<file path="src/rtl/fm_cmn_burst_drain.sv">
// fm_cmn_burst_drain
// Burst drain controller for the common block-RAM FIFO. It watches the FIFO
// fill count and launches a write burst when the fill count reaches the
// burst length, when an idle timeout expires, or when a flush is pending.
// It then streams exactly the announced number of words out of the FIFO's
// first-word-fall-through read port. This block is the only FIFO reader.
//
// Ports:
//   clk_core        system clock
//   rst_x           asynchronous active-low reset
//   i_enable        allows new bursts to launch (a running burst always completes)
//   i_burst_len     threshold and maximum burst length (0 behaves as 1)
//   i_timeout       idle cycles before a partial burst (0 disables)
//   i_flush         pulse; drain everything currently buffered
//   i_fifo_dnum     FIFO fill count
//   i_fifo_empty    FIFO empty flag
//   i_fifo_dt       FIFO head word (combinational)
//   o_fifo_renable  FIFO pop, follows i_wdata_ack during DATA
//   o_req / o_len   burst request and its length, held until i_ack
//   i_ack           request accepted
//   o_wdata_strobe  write data valid
//   o_wdata         write data (0 outside DATA)
//   i_wdata_ack     write data beat accepted
//   o_busy          burst in progress (REQ or DATA)
//   o_done          one-cycle pulse after the last beat
module fm_cmn_burst_drain #(
  parameter int P_WIDTH  = 32,
  parameter int P_RANGE  = 8,
  parameter int P_BLEN_W = 6,
  parameter int P_TO_W   = 8
) (
  input  logic                clk_core,
  input  logic                rst_x,
  input  logic                i_enable,
  input  logic [P_BLEN_W-1:0] i_burst_len,
  input  logic [P_TO_W-1:0]   i_timeout,
  input  logic                i_flush,
  input  logic [P_RANGE:0]    i_fifo_dnum,
  input  logic                i_fifo_empty,
  input  logic [P_WIDTH-1:0]  i_fifo_dt,
  output logic                o_fifo_renable,
  output logic                o_req,
  output logic [P_BLEN_W-1:0] o_len,
  input  logic                i_ack,
  output logic                o_wdata_strobe,
  output logic [P_WIDTH-1:0]  o_wdata,
  input  logic                i_wdata_ack,
  output logic                o_busy,
  output logic                o_done
);

  // Fill count and burst length are compared at the wider of the two widths
  // so neither side gets truncated.
  localparam int CMP_W = (P_RANGE + 1 > P_BLEN_W) ? (P_RANGE + 1) : P_BLEN_W;

  typedef enum logic [1:0] {
    ST_IDLE,
    ST_REQ,
    ST_DATA
  } state_t;

  state_t              state_q;
  state_t              state_d;

  logic [P_BLEN_W-1:0] eff_len;
  logic [CMP_W-1:0]    dnum_ext;
  logic [CMP_W-1:0]    eff_ext;
  logic [CMP_W-1:0]    min_ext;
  logic                thr_hit;
  logic                to_hit;
  logic                can_launch;
  logic                launch;
  logic                beat_ack;
  logic                last_beat;

  logic [P_BLEN_W-1:0] len_q;
  logic [P_BLEN_W-1:0] beat_cnt_q;
  logic [P_TO_W-1:0]   to_cnt_q;
  logic                flush_q;
  logic                done_q;

  // Launch decision. min(dnum, eff_len) is the burst length for every launch
  // reason: on a threshold hit it equals eff_len, and when the threshold is
  // not reached dnum is below eff_len, so it fits in P_BLEN_W bits.
  always_comb begin
    eff_len    = (i_burst_len == '0) ? P_BLEN_W'(1) : i_burst_len;
    dnum_ext   = CMP_W'(i_fifo_dnum);
    eff_ext    = CMP_W'(eff_len);
    thr_hit    = (dnum_ext >= eff_ext);
    min_ext    = thr_hit ? eff_ext : dnum_ext;
    to_hit     = (i_timeout != '0) && (to_cnt_q == i_timeout);
    can_launch = (state_q == ST_IDLE) && i_enable && !i_fifo_empty;
    launch     = can_launch && (thr_hit || flush_q || to_hit);
    beat_ack   = (state_q == ST_DATA) && i_wdata_ack;
    last_beat  = beat_ack && (beat_cnt_q == P_BLEN_W'(1));
  end

  // State register.
  always_ff @(posedge clk_core or negedge rst_x) begin
    if (!rst_x) begin
      state_q <= ST_IDLE;
    end else begin
      state_q <= state_d;
    end
  end

  // Next-state logic: a started burst always runs to its last beat,
  // regardless of i_enable.
  always_comb begin
    state_d = state_q;
    case (state_q)
      ST_IDLE: if (launch)    state_d = ST_REQ;
      ST_REQ:  if (i_ack)     state_d = ST_DATA;
      ST_DATA: if (last_beat) state_d = ST_IDLE;
      default:                state_d = ST_IDLE;
    endcase
  end

  // Output logic. The FIFO is first-word-fall-through, so the head word is
  // presented directly and popped in the same cycle the beat is accepted.
  always_comb begin
    o_req          = (state_q == ST_REQ);
    o_len          = len_q;
    o_wdata_strobe = (state_q == ST_DATA);
    o_wdata        = (state_q == ST_DATA) ? i_fifo_dt : '0;
    o_fifo_renable = beat_ack;
    o_busy         = (state_q != ST_IDLE);
    o_done         = done_q;
  end

  // Burst length and beat counter, both loaded at launch so later changes of
  // i_burst_len cannot disturb the running burst.
  always_ff @(posedge clk_core or negedge rst_x) begin
    if (!rst_x) begin
      len_q      <= '0;
      beat_cnt_q <= '0;
    end else if (launch) begin
      len_q      <= P_BLEN_W'(min_ext);
      beat_cnt_q <= P_BLEN_W'(min_ext);
    end else if (beat_ack) begin
      beat_cnt_q <= beat_cnt_q - P_BLEN_W'(1);
    end
  end

  // Idle timeout counter: counts waiting IDLE cycles with data present and
  // saturates. Outside IDLE it is held at zero, which matches the cleared
  // value it had at launch.
  always_ff @(posedge clk_core or negedge rst_x) begin
    if (!rst_x) begin
      to_cnt_q <= '0;
    end else if ((state_q != ST_IDLE) || i_fifo_empty || !i_enable || launch) begin
      to_cnt_q <= '0;
    end else if (to_cnt_q != '1) begin
      to_cnt_q <= to_cnt_q + P_TO_W'(1);
    end
  end

  // Flush flag: a new pulse wins over clearing, so a flush that arrives with
  // the FIFO momentarily empty is still honoured for later data.
  always_ff @(posedge clk_core or negedge rst_x) begin
    if (!rst_x) begin
      flush_q <= 1'b0;
    end else if (i_flush) begin
      flush_q <= 1'b1;
    end else if ((state_q == ST_IDLE) && i_fifo_empty) begin
      flush_q <= 1'b0;
    end
  end

  // Done pulse, one cycle after the last accepted beat.
  always_ff @(posedge clk_core or negedge rst_x) begin
    if (!rst_x) begin
      done_q <= 1'b0;
    end else begin
      done_q <= last_beat;
    end
  end

endmodule

</file>
<file path="config.mk">
export PLATFORM = asap7
export DESIGN_NAME = fm_cmn_burst_drain
export DESIGN_NICKNAME = d
export VERILOG_FILES = /design/src/rtl/fm_cmn_burst_drain.sv
export SDC_FILE = /design/constraint.sdc
export NUM_CORES = 1
export LEC_CHECK = 0
export ABC_AREA = 1
export BUFFER_PORTS_ARGS = -buffer_cell BUFx2_ASAP7_75t_R
export CORE_UTILIZATION = 55
export CORNER = TC
export DETAILED_ROUTE_END_ITERATION = 16
export PLACE_DENSITY = 0.94
export SETUP_SLACK_MARGIN = 50.0
export SLEW_MARGIN = 40
export SYNTH_ARGS = -nofsm -noshare
export SYNTH_HDL_FRONTEND = slang
export SYNTH_SLANG_ARGS = --single-unit
</file>
<file path="constraint.sdc">
# times in ps, capacitances in fF
create_clock -name clk_core -period 930 [get_ports clk_core]
set_clock_uncertainty 15 [all_clocks]
set_input_delay 186 -clock clk_core [delete_from_list [all_inputs] [get_ports clk_core]]
set_output_delay 186 -clock clk_core [all_outputs]
set_load 1 [all_outputs]
</file>
==> qor.yml, run 1 <==
status:
  status: "completed"
yosys:
  yosys_warnings: 1
  synth_top_cell_by_area: "DFFASRHQNx1"
  yosys.cell_count.top_type: "INVx1"
  synth-seq-cells: 24
  syn_avg_cell_area_um2: 0.121
  synthSimpleGateAreaFrac_pct: 38.4
  synthAdderAreaFrac_pct: 0
  synthDistinctLibCells: 30
  synth_area_leaders: "DFFASRHQNx1 27%, AND3x1 9.4%, NOR2x1 8.3%"
  yosysSeqAreaShare_pct: 27.1
  syn_area_um2: 33.6
  synth_flop_cell: "DFFASRHQNx1"
  synth_comb_area_leader: "simple AND/OR/NAND/NOR gates"
  yosys-top-cells-count: "42 x INVx1, 36 x AND3x1, 32 x NOR2x1"
  yosys.area.top_type_share_pct: 27.1
  synth_xor_area_share_pct: 10.2
  synth_compound_area_share_pct: 15.3
  synthArstFlopShare_pct: 100
  synth_cells: 277
global_route:
  grt_pass1_vias: 2516
  globalRouteTotalUtil_pct: 8.96
  grt_max_degree: 36
  overflow: 0
  grt_pass1_wl_um: 1140
routing:
  route.m4.wl_um: 96
  drt_pass1_iterations: 3
  wl_m3_um: 314
  drc: 0
  drtIter0Drc: 53
  wl_per_cell_um: 1.53
  drt-m2-wl_um: 271
  routed_via_density: 5.71
  wirelength_um: 698
  antenna_left: 0
  dr_total_vias: 2603
clock_network:
  htree_levels: 1
  clock_latency_ps: 48
  cts.path.max_buffers: 2
  clk_pin_slew_ps: 38
  cts_setup_buffers: 0
  cts_made_buffers: 3
  cts_repair_resize_count: 0
  root_buffer: "BUFx2"
  cts.sinks: 24
  holdBufCountCts: 0
  cts_tree: "built"
worst_setup_path:
  cp_data_arrival_time_ps: 515
  r2r_slack_ps: 496
  cp_cell_sequence: "BUFx2 > XOR2x1 > NOR2x2 > NAND3x2 > NOR2x2 > INVx5 > NAND2x2 > OAI21x1 > NAND2x2 > OR2x2 > NAND2x2"
  crit_type: "in2reg"
  max_stage_delay_ps: 70
  end_kind: "flip-flop"
  cp.buffers_inverters: 2
  crit_family: "simple AND/OR/NAND/NOR gates"
  critPathLaunchType: "input port"
  cpMaxStageDelayCell: "OAI21x1"
  cp.required_ps: 946
  crit_path_frequent_cell: "NAND2x2"
  crit_fanout: 13
timing:
  tightestPinTransition_ps: 143
  finalCritPeriodShare_pct: 53.7
  setup_tns_ps: 0
  setup_viol: 0
  max_freq_mhz: 2000
  period_needed_ps: 499
  setup_slack_ps: 431
  finalHoldViolCount: 0
  rsz0062_at_grt: "no"
  final-max-slew-violation-count: 0
  slew_headroom_pct: 55.2
power_and_ir_drop:
  ir_drop_v: 0.00132
  power_leakage_nw: 31.5
  power_density_mw_per_mm2: 3720
  clock_power_share_pct: 7.4
  seqPwrFrac_pct: 27.2
  p_comb_share_pct: 65.5
  p_switching_mw: 0.0696
  switching_share_pct: 42.9
  p_int_mw: 0.0925
  p_total_mw: 0.162
die:
  die_y_um: 9.82
  design.die.area_um2: 96.4
  row_count: 28
  core_um2: 58.8
  fp.dieW_um: 9.82
  io_pins: 105
  start_util_pct: 57.2
placement:
  port_buffers: 104
  dp_cells: 453
  placedInstanceArea_um2: 43.4
  gp_congestion: 0.531
  pre_cts_ws_ps: 378
  dp_hpwl_um: 625
final_layout:
  regArea_um2: 9.10
  multi_input_area_um2: 21.4
  drive_gt1_share_pct: 41.3
  fin_cells: 456
  n_fill_cell: 316
  nets: 464
  diodes: 0
  syn_to_final_growth_pct: 29.7
  fin_area_um2: 43.6
worst_hold_path:
  min_path_type: "reg2reg"
run:
  drv_cap: 0
## sequential cells by signal, summed over array words and instances, names as in the netlist
register / cells
beat_cnt_q: 6
flush_q: 1
state_q: 2
o_len: 6
o_done: 1
to_cnt_q: 8
## stage by stage
| step | hold slack, ps | util, % |
|---|---|---|
| 2_1_floorplan | 39.8 | - |
| 3_3_place_gp | 41.5 | 73.3 |
| 3_5_place_dp | 41.9 | 73.8 |
| 4_1_cts | 39.4 | 74.1 |
| 5_1_grt | 42.2 | 74.1 |
| 6_report | 39.7 | 74.1 |
## layer usage
metal | global-route usage, % | share of wire, % | up-vias
M6 | 0 | 0 | 0
M4 | 3.16 | 14 | 12
M3 | 17.8 | 45 | 155
M1 | - | - | 1089
M5 | 2.08 | 2.1 | 0
M2 | 20.6 | 39 | 1347
M7 | 0 | 0 | -
## cells in the final DEF, fill, tap and decap left out, types with 8 or more instances in the layout
cell	n
AND3x1	36
AO21x1	8
AOI21x1	17
BUFx2	107
DFFASRHQNx1	24
INVx1	41
NAND2x1	20
NAND2x2	8
NOR2x1	32
OAI21x1	16
TIEHIx1	24
XNOR2x2	9
XOR2x2	9
## final cells by class
class / instances / area share (%)
tap: 56 / 3.75
clock buffer: 3 / 0.502
timing repair buffer: 106 / 18.0
multi-input combinational: 194 / 49.2
tie: 24 / 2.41
sequential: 24 / 20.9
inverter: 49 / 5.29
## power by group through the flow
stage          Combinational [mW]  Clock (mW)  Sequential (mW)
2_1_floorplan              0.0810           0           0.0430
3_3_place_gp                0.102           0           0.0470
3_5_place_dp                0.106           0           0.0451
4_1_cts                     0.107      0.0120           0.0441
5_1_grt                     0.112      0.0126           0.0448
6_report                    0.106      0.0119           0.0441
## logic make-up after synthesis
kind of cell / count (synthesis)
flip-flops: 24
buffers and inverters: 58
AND/OR/NAND/NOR: 127
other: 1
XOR/XNOR: 21
AO/OA/AOI/OAI: 46
## path summary, 6_finish.rpt
path                                         from                         to  depth (start not counted)
max                                i_fifo_dnum[4]  beat_cnt_q[1]$_DFFE_PN0P_                         11
min                          o_len[0]$_DFFE_PN0P_       o_len[0]$_DFFE_PN0P_                          1
max reg2reg                state_q[0]$_DFFE_PN0P_  beat_cnt_q[1]$_DFFE_PN0P_                          9
min reg2reg                  o_len[0]$_DFFE_PN0P_       o_len[0]$_DFFE_PN0P_                          1
max in group asynchronous                   rst_x       o_len[2]$_DFFE_PN0P_                          1
min in group asynchronous                   rst_x    to_cnt_q[4]$_DFFE_PN0P_                          1
Note: power is estimated with default switching activity, not from simulation.
==> inputs of run 2 (changes only) <==
Settings changed: CORE_UTILIZATION 55 to 51, PLACE_DENSITY 0.94 to 0.89.
Clock period 930 ps to 470 ps, I/O delays scaled along.
==> qor.yml, run 2 (same netlist as run 1, synthesis figures left out) <==
status:
  status: "completed"  # unchanged
worst_setup_path:
  cp_data_arrival_time_ps: 298  # was 515 ps
  end_kind: "output pin"  # was flip-flop
  cp_cell_sequence: "INVx1 > BUFx3 > AND3x1 > BUFx2"  # was BUFx2 > XOR2x1 > NOR2x2 > NAND3x2 > NOR2x2 > INVx5 > NAND2x2 > OAI21x1 > NAND2x2 > OR2x2 > NAND2x2
  crit_fanout: 26  # was 13
  crit_family: "buffers and inverters"  # was simple AND/OR/NAND/NOR gates
  crit_type: "reg2out"  # was in2reg
  cp.required_ps: 361  # was 946 ps
  cpMaxStageDelayCell: "INVx1"  # was OAI21x1
  max_stage_delay_ps: 82  # was 70 ps
  cp.buffers_inverters: 3  # was 2
  critPathLaunchType: "flip-flop"  # was input port
timing:
  rsz0062_at_grt: "no"  # unchanged
  slew_headroom_pct: 45.8  # was 55.2%
  setup_tns_ps: 0  # unchanged
  max_freq_mhz: 2450
  period_needed_ps: 407
  tightestPinTransition_ps: 173  # was 143 ps
  finalCritPeriodShare_pct: 86.7
  setup_slack_ps: 62.5  # was 431 ps
  finalHoldViolCount: 0  # unchanged
  setup_viol: 0  # unchanged
  final-max-slew-violation-count: 0  # unchanged
placement:
  dp_cells: 456  # was 453
  dp_hpwl_um: 588  # was 625 um
  gp_congestion: 0.552  # was 0.531
  port_buffers: 104  # unchanged
  pre_cts_ws_ps: 50.9  # was 378 ps
  placedInstanceArea_um2: 43.4  # about the same
global_route:
  globalRouteTotalUtil_pct: 8.18  # was 8.96%
  grt_pass1_wl_um: 1100  # was 1140 um
  overflow: 0  # unchanged
  grt_pass1_vias: 2651  # was 2516
  grt_max_degree: 36  # unchanged
die:
  fp.dieW_um: 10.1  # was 9.82 um
  design.die.area_um2: 102  # was 96.4 um2
  die_y_um: 10.1  # was 9.82 um
  start_util_pct: 53.3  # was 57.2%
  core_um2: 63.0  # was 58.8 um2
  io_pins: 105  # unchanged
  row_count: 29  # was 28
final_layout:
  largest_register_ffs: 8  # unchanged
  final_util_pct: 69.4  # was 74.1%
  diodes: 0  # unchanged
  fin_area_um2: 43.7  # was 43.6 um2
  syn_to_final_growth_pct: 30.0  # was 29.7%
  layout_common_cells: "107 x BUFx2, 42 x INVx1, 36 x AND3x1, 32 x NOR2x1"  # was 107 x BUFx2, 41 x INVx1, 36 x AND3x1, 32 x NOR2x1
  final_common_cell: "BUFx2"  # unchanged
  largest-register: "to_cnt_q"  # unchanged
  fin_cells: 460  # was 456
  drive_gt1_share_pct: 41.3  # about the same
  nets: 465  # was 464
  n_fill_cell: 334  # was 316
clock_network:
  cts_repair_resize_count: 0  # unchanged
  clk_pin_slew_ps: 40  # was 38 ps
  cts.sinks: 24  # unchanged
  holdBufCountCts: 0  # unchanged
  cts_tree: "built"  # unchanged
  root_buffer: "BUFx2"  # unchanged
  htree_levels: 1  # unchanged
  cts_made_buffers: 3  # unchanged
  clock_latency_ps: 50  # was 48 ps
  cts_setup_buffers: 0  # unchanged
  cts.path.max_buffers: 2  # unchanged
power_and_ir_drop:
  ir_drop_v: 0.00235  # was 0.00132 V
  power_leakage_nw: 31.5  # about the same
  p_switching_mw: 0.138  # was 0.0696 mW
  p_int_mw: 0.184  # was 0.0925 mW
  switching_share_pct: 42.8  # was 42.9%
  seqPwrFrac_pct: 26.3  # was 27.2%
  p_comb_share_pct: 65.6  # was 65.5%
  clock_power_share_pct: 8.0  # was 7.4%
  power_density_mw_per_mm2: 7360  # was 3720 mW/mm2
routing:
  routed_via_density: 5.67  # was 5.71
  drtIter0Drc: 37  # was 53
  wirelength_um: 653  # was 698 um
  drt_pass1_iterations: 4  # was 3
  drc: 0  # unchanged
  dr_total_vias: 2606  # was 2603
  antenna_left: 0  # unchanged
  wl_per_cell_um: 1.42  # was 1.53 um
worst_hold_path:
  min_path_type: "in2async"  # was reg2reg
run:
  drv_cap: 0  # unchanged
## run 2: area by class of cell
cell class	count	area, um2	share of cell area [%]
clock buffers	3	0.219	0.501
clock inverters	1	0.0729	0.167
inverters	49	2.29	5.24
multi-input cells	194	21.4	49.0
flip-flops and latches	24	9.10	20.8
well taps	58	1.69	3.87
tie cells	24	1.05	2.40
repair buffers	107	7.84	18.0
## run 2: power groups by stage
stage               clock network [mW]  logic [mW]  registers, mW
detailed placement                   0       0.212         0.0869
CTS                             0.0264       0.213         0.0849
finish                          0.0258       0.211         0.0847
global route                    0.0280       0.222         0.0858
global placement                     0       0.209         0.0866
floorplan                            0       0.160         0.0851
## run 2: path summary, 6_finish.rpt
| kind | start | to | slack (ps) | depth (start not counted) |
|---|---|---|---|---|
| worst max-delay path | state_q[1]$_DFFE_PN0P_ | o_wdata[3] | 63 | 4 |
| worst min-delay path | rst_x | to_cnt_q[0]$_DFFE_PN0P_ | 37 | 1 |
| worst max register to register | to_cnt_q[7]$_DFFE_PN0P_ | beat_cnt_q[3]$_DFFE_PN0P_ | 115 | 10 |
| worst min register to register | o_len[0]$_DFFE_PN0P_ | o_len[0]$_DFFE_PN0P_ | 39 | 1 |
| max in group asynchronous | rst_x | o_len[4]$_DFFE_PN0P_ | 376 | 1 |
| min in group clk_core | o_len[0]$_DFFE_PN0P_ | o_len[0]$_DFFE_PN0P_ | 39 | 1 |
## run 2: per-layer routing
metal / track usage, % / routed length (um) / part of all wire (%) / vias up
M1: - / - / - / 1091
M2: 15.3 / 200 / 31 / 1289
M3: 16.9 / 320 / 49 / 157
M4: 2.80 / 74 / 11 / 69
M5: 5.11 / 58 / 8.9 / 0
M6: 0 / 0 / 0 / 0
M7: 0 / 0 / 0 / -
## run 2: stage by stage
step	hold slack [ps]	power, mW
after global routing	36.2	0.336
after CTS	36.7	0.324
final	36.9	0.322
after floorplan	39.8	0.245
after detailed placement	41.9	0.299
after global placement	41.3	0.296
==> inputs of run 3 (changes only) <==
Settings changed: CORE_ASPECT_RATIO set to 0.5.
==> qor.yml, run 3 (same netlist as run 1, synthesis figures left out) <==
status:
  status: "completed"  # unchanged
clock_network:
  htree_levels: 1  # unchanged
  cts.sinks: 24  # unchanged
  clock_latency_ps: 54  # was 50 ps
  cts.path.max_buffers: 2  # unchanged
  cts_setup_buffers: 0  # unchanged
  root_buffer: "BUFx4"  # was BUFx2
  cts_repair_resize_count: 0  # unchanged
  clk_pin_slew_ps: 25  # was 40 ps
  cts_made_buffers: 3  # unchanged
  cts_tree: "built"  # unchanged
  holdBufCountCts: 0  # unchanged
routing:
  routed_via_density: 6.07  # was 5.67
  drt_pass1_iterations: 2  # was 4
  dr_total_vias: 2683  # was 2606
  wl_per_cell_um: 1.60  # was 1.42 um
  drtIter0Drc: 72  # was 37
  wirelength_um: 707  # was 653 um
  drc: 0  # unchanged
  antenna_left: 0  # unchanged
worst_setup_path:
  end_kind: "flip-flop"  # was output pin
  crit_path_frequent_cell: "NAND2x2"
  cp.required_ps: 492  # was 361 ps
  critPathLaunchType: "input port"  # was flip-flop
  crit_start: "i_fifo_dnum[4]"  # was state_q[1]$_DFFE_PN0P_
  max_stage_delay_ps: 45  # was 82 ps
  crit_type: "in2reg"  # was reg2out
  cpMaxStageDelayCell: "OAI21x1"  # was INVx1
  crit_family: "simple AND/OR/NAND/NOR gates"  # was buffers and inverters
  crit_fanout: 10  # was 26
  r2r-end: "beat_cnt_q[5]$_DFFE_PN0P_"  # was beat_cnt_q[3]$_DFFE_PN0P_
  cp_cell_sequence: "BUFx2 > XOR2x1 > NOR2x2 > NAND3x2 > NOR2x2 > INVx5 > NAND2x2 > OAI21x1 > NAND2x2 > OR2x2 > NAND2x2"  # was INVx1 > BUFx3 > AND3x1 > BUFx2
  cp.buffers_inverters: 2  # was 3
  r2r_slack_ps: 112  # was 115 ps
  r2r_cells: 10  # unchanged
  timing.rr.start: "to_cnt_q[7]$_DFFE_PN0P_"  # unchanged
  cp_data_arrival_time_ps: 385  # was 298 ps
final_layout:
  drive_gt1_share_pct: 41.3  # unchanged
  layout_common_cells: "104 x BUFx2, 42 x INVx1, 36 x AND3x1, 32 x NOR2x1"  # was 107 x BUFx2, 42 x INVx1, 36 x AND3x1, 32 x NOR2x1
  final_common_cell: "BUFx2"  # unchanged
  largest-register: "to_cnt_q"  # unchanged
  diodes: 0  # unchanged
  largest_register_ffs: 8  # unchanged
  syn_to_final_growth_pct: 28.9  # was 30.0%
  nets: 465  # unchanged
  n_fill_cell: 307  # was 334
  final_util_pct: 70.1  # was 69.4%
timing:
  holdWs_ps: 35.1  # was 36.9 ps
  finalCritPeriodShare_pct: 77.2  # was 86.7%
  slew_headroom_pct: 67.8  # was 45.8%
  finalHoldViolCount: 0  # unchanged
  final-max-slew-violation-count: 0  # unchanged
  rsz0062_at_grt: "no"  # unchanged
  setup_viol: 0  # unchanged
  max_freq_mhz: 2750  # was 2450 MHz
  tightestPinTransition_ps: 103  # was 173 ps
  setup_tns_ps: 0  # unchanged
  period_needed_ps: 363  # was 407 ps
placement:
  dp_hpwl_um: 633  # was 588 um
  port_buffers: 104  # unchanged
  gp_congestion: 0.590  # was 0.552
global_route:
  grt_max_degree: 36  # unchanged
  overflow: 0  # unchanged
  grt_pass1_wl_um: 1180  # was 1100 um
  grt_pass1_vias: 2640  # was 2651
  globalRouteTotalUtil_pct: 8.48  # was 8.18%
die:
  fp.dieW_um: 13.5  # was 10.1 um
  design.die.area_um2: 104  # was 102 um2
  io_pins: 105  # unchanged
  start_util_pct: 54.4  # was 53.3%
  row_count: 20  # was 29
  die_y_um: 7.74  # was 10.1 um
  core_um2: 61.8  # was 63.0 um2
power_and_ir_drop:
  ir_drop_v: 0.00240  # was 0.00235 V
  power_density_mw_per_mm2: 7600  # was 7360 mW/mm2
  p_total_mw: 0.329  # was 0.322 mW
  power_leakage_nw: 31.8  # was 31.5 nW
worst_hold_path:
  min_path_type: "in2async"  # unchanged
run:
  drv_cap: 0  # unchanged
[run 3: stage by stage]
stage / instances / worst slack, ps / instance area [um2]
final: 442 / 107 / 43.3
after global routing: 442 / 94.6 / 43.3
after CTS: 442 / 106 / 43.3
after detailed placement: 438 / 46.4 / 42.9
after global placement: 438 / 55.7 / 42.9
after floorplan: 300 / 108 / 34.6
[run 3: power by group]
group	switching, mW	internal (mW)	total (mW)
clock network	0.0184	0.0125	0.0310
registers	0.0118	0.0733	0.0851
logic	0.110	0.103	0.213
total	0.140	0.189	0.329
[run 3: final cells by class]
class	count	area, um2	share of cell area, %
Clock buffer	3	0.306	0.707
Clock inverter	1	0.0729	0.168
Inverter	49	2.29	5.28
Multi-Input combinational cell	194	21.4	49.5
Sequential cell	24	9.10	21.0
Tap cell	40	1.17	2.69
Tie cell	24	1.05	2.42
Timing Repair Buffer	107	7.90	18.2
[run 3: worst max path at each step]
stage / end / slack (ps) / cells past startpoint
2_1_floorplan: beat_cnt_q[1]$_DFFE_PN0P_ / 108 / 10
3_3_place_gp: beat_cnt_q[1]$_DFFE_PN0P_ / 56 / 11
3_5_place_dp: beat_cnt_q[1]$_DFFE_PN0P_ / 46 / 11
4_1_cts: beat_cnt_q[2]$_DFFE_PN0P_ / 106 / 11
5_1_grt: beat_cnt_q[2]$_DFFE_PN0P_ / 95 / 12
6_report: beat_cnt_q[5]$_DFFE_PN0P_ / 107 / 11
[run 3: per-layer routing]
metal	vias to the layer above	wire, um	part of all wire [%]	GRT usage [%]
M6	0	0	0	0
M3	168	333	47	17.7
M7	-	0	0	0
M1	1090	-	-	-
M5	0	35	5.0	3.11
M2	1384	258	36	18.0
M4	41	79	11	2.66
